--- src/rtl/pe_mac_bank.sv ---
// rtl/pe_mac_bank.sv - fixed-point MAC processing element with a bank of accumulator slots
// Two-stage multiply/accumulate pipe plus a rounding/saturating read port with hazard interlock.
module pe_mac_bank #(
  parameter int INT_BITS   = 7,
  parameter int FRAC_BITS  = 9,
  parameter int NUM_ACC    = 8,
  parameter int GUARD_BITS = 4,
  localparam int W = INT_BITS + FRAC_BITS,
  localparam int P = 2 * W,
  localparam int A = P + GUARD_BITS,
  localparam int S = $clog2(NUM_ACC)
) (
  input  logic                clk,
  input  logic                rst_n,
  input  logic                in_valid,
  output logic                in_ready,
  input  logic signed [W-1:0] data_in_1,
  input  logic signed [W-1:0] data_in_2,
  input  logic        [S-1:0] acc_sel,
  input  logic                acc_init,
  input  logic                rd_valid,
  output logic                rd_ready,
  input  logic        [S-1:0] rd_sel,
  input  logic                rd_clear,
  input  logic                round_mode,
  input  logic                sat_en,
  output logic                out_valid,
  input  logic                out_ready,
  output logic        [W-1:0] data_out,
  output logic                out_ovf
);

  localparam logic signed [A:0] HALF_LSB = (A+1)'(1) <<< (FRAC_BITS - 1);
  localparam logic signed [A:0] MAX_V = {{(A-W+2){1'b0}}, {(W-1){1'b1}}};
  localparam logic signed [A:0] MIN_V = {{(A-W+2){1'b1}}, {(W-1){1'b0}}};
  localparam logic [W-1:0] MAX_W = {1'b0, {(W-1){1'b1}}};
  localparam logic [W-1:0] MIN_W = {1'b1, {(W-1){1'b0}}};

  logic signed [A-1:0] slot [NUM_ACC];

  logic                s1_valid;
  logic signed [P-1:0] s1_prod;
  logic        [S-1:0] s1_sel;
  logic                s1_init;
  logic                s2_valid;
  logic        [S-1:0] s2_sel;

  logic signed [P-1:0] op_a;
  logic signed [P-1:0] op_b;
  logic signed [A-1:0] prod_ext;
  logic signed [A-1:0] acc_sum;
  logic                hazard;
  logic                rd_fire;

  logic signed [A:0]   rd_ext;
  logic signed [A:0]   rd_rnd;
  logic signed [A:0]   rd_shift;
  logic                ovf_hi;
  logic                ovf_lo;
  logic        [W-1:0] fmt_data;

  assign in_ready = 1'b1;

  assign op_a     = P'(data_in_1);
  assign op_b     = P'(data_in_2);
  assign prod_ext = A'(s1_prod);
  assign acc_sum  = s1_init ? prod_ext : slot[s1_sel] + prod_ext;

  // The slot being written at the next edge, or just written, must not be read or cleared.
  assign hazard   = (s1_valid && (s1_sel == rd_sel)) || (s2_valid && (s2_sel == rd_sel));
  assign rd_ready = !hazard && !(out_valid && !out_ready);
  assign rd_fire  = rd_valid && rd_ready;

  assign rd_ext   = {slot[rd_sel][A-1], slot[rd_sel]};
  assign rd_rnd   = round_mode ? rd_ext + HALF_LSB : rd_ext;
  assign rd_shift = rd_rnd >>> FRAC_BITS;
  assign ovf_hi   = rd_shift > MAX_V;
  assign ovf_lo   = rd_shift < MIN_V;

  always_comb begin
    fmt_data = rd_shift[W-1:0];
    if (sat_en && ovf_hi) fmt_data = MAX_W;
    if (sat_en && ovf_lo) fmt_data = MIN_W;
  end

  always_ff @(posedge clk) begin
    if (!rst_n) begin
      s1_valid <= 1'b0;
      s1_prod  <= '0;
      s1_sel   <= '0;
      s1_init  <= 1'b0;
      s2_valid <= 1'b0;
      s2_sel   <= '0;
    end else begin
      s1_valid <= in_valid && in_ready;
      s1_prod  <= op_a * op_b;
      s1_sel   <= acc_sel;
      s1_init  <= acc_init;
      s2_valid <= s1_valid;
      s2_sel   <= s1_sel;
    end
  end

  // The interlock guarantees the stage-2 write and a clearing read never hit the same slot.
  always_ff @(posedge clk) begin
    if (!rst_n) begin
      for (int i = 0; i < NUM_ACC; i++) slot[i] <= '0;
    end else begin
      if (s1_valid) slot[s1_sel] <= acc_sum;
      if (rd_fire && rd_clear) slot[rd_sel] <= '0;
    end
  end

  always_ff @(posedge clk) begin
    if (!rst_n) begin
      out_valid <= 1'b0;
      data_out  <= '0;
      out_ovf   <= 1'b0;
    end else if (rd_fire) begin
      out_valid <= 1'b1;
      data_out  <= fmt_data;
      out_ovf   <= ovf_hi || ovf_lo;
    end else if (out_ready) begin
      out_valid <= 1'b0;
    end
  end

endmodule

--- config.mk ---
export PLATFORM = asap7
export DESIGN_NAME = pe_mac_bank
export DESIGN_NICKNAME = d
export VERILOG_FILES = /design/src/rtl/pe_mac_bank.sv
export SDC_FILE = /design/constraint.sdc
export NUM_CORES = 2
export LEC_CHECK = 0
export BUFFER_PORTS_ARGS = -buffer_cell BUFx2_ASAP7_75t_R
export CORE_MARGIN = 1
export CORE_UTILIZATION = 35
export CORNER = WC
export CTS_CLUSTER_SIZE = 8
export DETAILED_ROUTE_END_ITERATION = 16
export PLACE_DENSITY = 0.49
export SLEW_MARGIN = 0
export SYNTH_ARGS = -nofsm -noshare
export SYNTH_HDL_FRONTEND = slang
export SYNTH_SLANG_ARGS = --single-unit
export TNS_END_PERCENT = 50
--- constraint.sdc ---
# times in ps, capacitances in fF
create_clock -name clk -period 1560 [get_ports clk]
set_input_delay 0 -clock clk [delete_from_list [all_inputs] [get_ports clk]]
set_output_delay 0 -clock clk [all_outputs]
set_load 5 [all_outputs]
==> metrics.txt <==
clock-pin slew on the worst setup and hold paths=17 ps; period utilisation layout=86.6%; critical path, cell by cell=INVx1 -> BUFx2 -> OR3x1 -> OA22x2 -> AND4x1 -> OR2x2 -> FAx1 -> FAx1 -> INVx1 -> OR3x1 -> AO32x1 -> AO21x1 -> AOI21x1 -> OAI21x1 -> AOI21x1 -> OA21x2 -> NOR2x1 -> AO221x1 -> AOI221x1 -> NOR2x1 -> OA21x2; Mapped Cells=4175; post_cts resized=0; FFs w/ async S/R, synth=0%; Fmax=0.740 GHz; IO Count=67; share of cells above drive strength 1=35.7%; worst min path class=in2reg; number of global-route vias before repair=31.2k; H-tree Lvls=2; peak supply drop=2.32 mV; vias=36.0k; power consumption=1740 uW; Largest stage delay, worst path=147 ps; PD cells=3560 mW/mm2; uppermost layer routed=M5; final wirelength=14500 um; largest net degree at the start of global routing=60; ANT cells=0; Placer Congestion=0.587; CP delay by family, top=compound AO/OA/AOI/OAI gates; post-synthesis sequential area ratio=21.4%; overall global routing resource usage=11.3%; clk sinks=347; Layout fillers=6779; Syn Std Cell Area=472 um2; max_cap viols=0; setup_tns=0 ps; Core Rows=135; post-synthesis cell type count=56; final core occ=36.5%; Area growth syn-to-layout=3.22%; Lkg Pwr=6.14 uW; routed wl M3=7050 um; Root Buffer Master=BUFx8; CP Launch Type=flop; Routed WL per cell=3.25 um; Arr. time, crit path=1478 ps; DRT iter0 DRCs=916; post-DP HPWL=9970 um; M2 WL=5890 um; TritonCTS Buffers=49; DRC Markers=0; drt pass-1 iters=4; die area=0.00150 mm2; Avg Cell Area, Syn=0.113 um2; commonest non-fill, non-tap cell in the layout=INVx1; ANT nets after route=0; Hold Vio Cnt, Final=0; slowest cell on the critical path=DFFHQNx3; worst slew pin tran=271 ps; global-route wire length before repair=20400 um; Skew-Pair Late Insertion Delay=146 ps; Reg area=101 um2; Crit Path Class=reg2reg; multi-input logic area=314 um2; CP Capture Type=flop; Setup Skew=16.0 ps; status=finished, final reports clean; Synthesized Nets=4457; worst-path maximum fanout=16; slew margin rel.=15.2%; Clock Path Buffers=3; Slew Limit Fails=0; M4 WL post-DR=1320 um; core area=0.00134 mm2; Final Setup Violations=0; Chip Width=38.7 um; Yosys Warn Count=1; dominant synthesized flop cell=DFFHQNx1; Seq cells post-synth=347; most frequent cells in the layout=INVx1 (688), AND2x2 (527), DFFHQNx1 (343); CP bufs+invs=3; PortBufs=65; Initial Util=35.4%; Critical Path RT=1687 ps; CTS tree=done; post-route minimum period=1351 ps; unrepaired setup endpoints after global routing=false; Post-layout nets=4363; Die H=38.7 um; vias per cell=8.11; total gr overflow=0
[routing by layer]
| layer | up-vias | track usage, % |
|---|---|---|
| M7 | - | 0 |
| M5 | 0 | 1.26 |
| M6 | 0 | 0 |
| M3 | 2169 | 23.3 |
| M1 | 12800 | - |
| M2 | 20900 | 27.9 |
| M4 | 160 | 2.64 |
[final timing paths]
path                                            from                  endpoint  slack (ps)  cells after the start
worst max-delay path            s1_sel[1]$_SDFF_PN0_  slot[6][33]$_SDFFE_PP0P_         209                     21
worst min-delay path                      round_mode  data_out[0]$_SDFFE_PN0P_          10                      7
worst max register to register  s1_sel[1]$_SDFF_PN0_  slot[6][33]$_SDFFE_PP0P_         209                     21
worst min register to register  out_ovf$_SDFFE_PN0P_      out_ovf$_SDFFE_PN0P_          88                      1
[synth_stat cells (all sizes together) (14+ instances only)]
library cell | number | area, um2
OAI21 | 70 | 8.16
FA | 235 | 48.0
DFFHQN | 347 | 101
AOI21 | 40 | 4.67
OR3 | 86 | 7.54
OA222 | 23 | 4.02
XNOR2 | 154 | 24.8
NAND2 | 166 | 14.5
MAJ | 70 | 9.19
OR4 | 14 | 1.43
AND4 | 39 | 3.99
OA22 | 51 | 7.44
NOR2 | 151 | 13.4
XOR2 | 65 | 10.4
AND2 | 530 | 46.5
AO32 | 48 | 5.60
AO21 | 342 | 29.9
OR2 | 80 | 7.00
OA211 | 82 | 9.56
OAI22 | 30 | 4.37
AO221 | 17 | 2.48
OA21 | 112 | 11.4
INV | 695 | 30.5
AND3 | 340 | 29.9
BUF | 330 | 26.4
[area by class of cell]
cell class              count  area share (%)
clock buffers              72            3.59
clock inverters             1          0.0299
inverters                 695            6.25
multi-input cells        2802            64.5
flip-flops and latches    347            20.8
well taps                 338            2.02
tie cells                   1         0.00897
repair buffers            185            2.86
[worst min-delay path, stage by stage]
cell and delay, ps:
BUFx2 23, BUFx2 27, INVx1 18, AOI21x1 32
NOR2x1 23, OAI21x1 16, AO32x1 30
[kinds of logic after synthesis]
kind of cell | share of synthesized area (%)
AO/OA/AOI/OAI | 20.0
XOR/XNOR | 7.45
adder cells (fa/ha/maj) | 12.1
buffers and inverters | 12.0
flip-flops | 21.4
other | 0.00926
AND/OR/NAND/NOR | 27.0
[what timing repair did]
action	CTS	global route
setup buffers	0	0
hold buffers	48	0
hold endpoints to repair	55	0
[stage by stage]
stage / std cells / hold WS, ps / setup WS, ps / instance area [um2]
floorplan: 4175 / 9.63 / 244 / 472
global placement: 4320 / 35.6 / 164 / 467
detailed placement: 4320 / 36.1 / 144 / 467
CTS: 4441 / 4.77 / 219 / 488
global route: 4441 / 7.69 / 180 / 488
finish: 4441 / 9.98 / 209 / 488
[power by group]
part / total (uW) / internal [uW] / leakage, uW / switching (uW)
sequential: 263 / 248 / 0.895 / 13.3
clock: 279 / 182 / 0.373 / 96.8
combinational: 1190 / 647 / 4.87 / 543
total: 1740 / 1080 / 6.14 / 653
[flip-flops by register name (all words and copies together) (netlist names)]
signal,flops
data_out,16
out_ovf,1
out_valid,1
s1_init,1
s1_prod,32
s1_sel,3
s1_valid,1
s2_sel,3
s2_valid,1
slot,288
No activity file was read; power rests on OpenSTA's default activity.
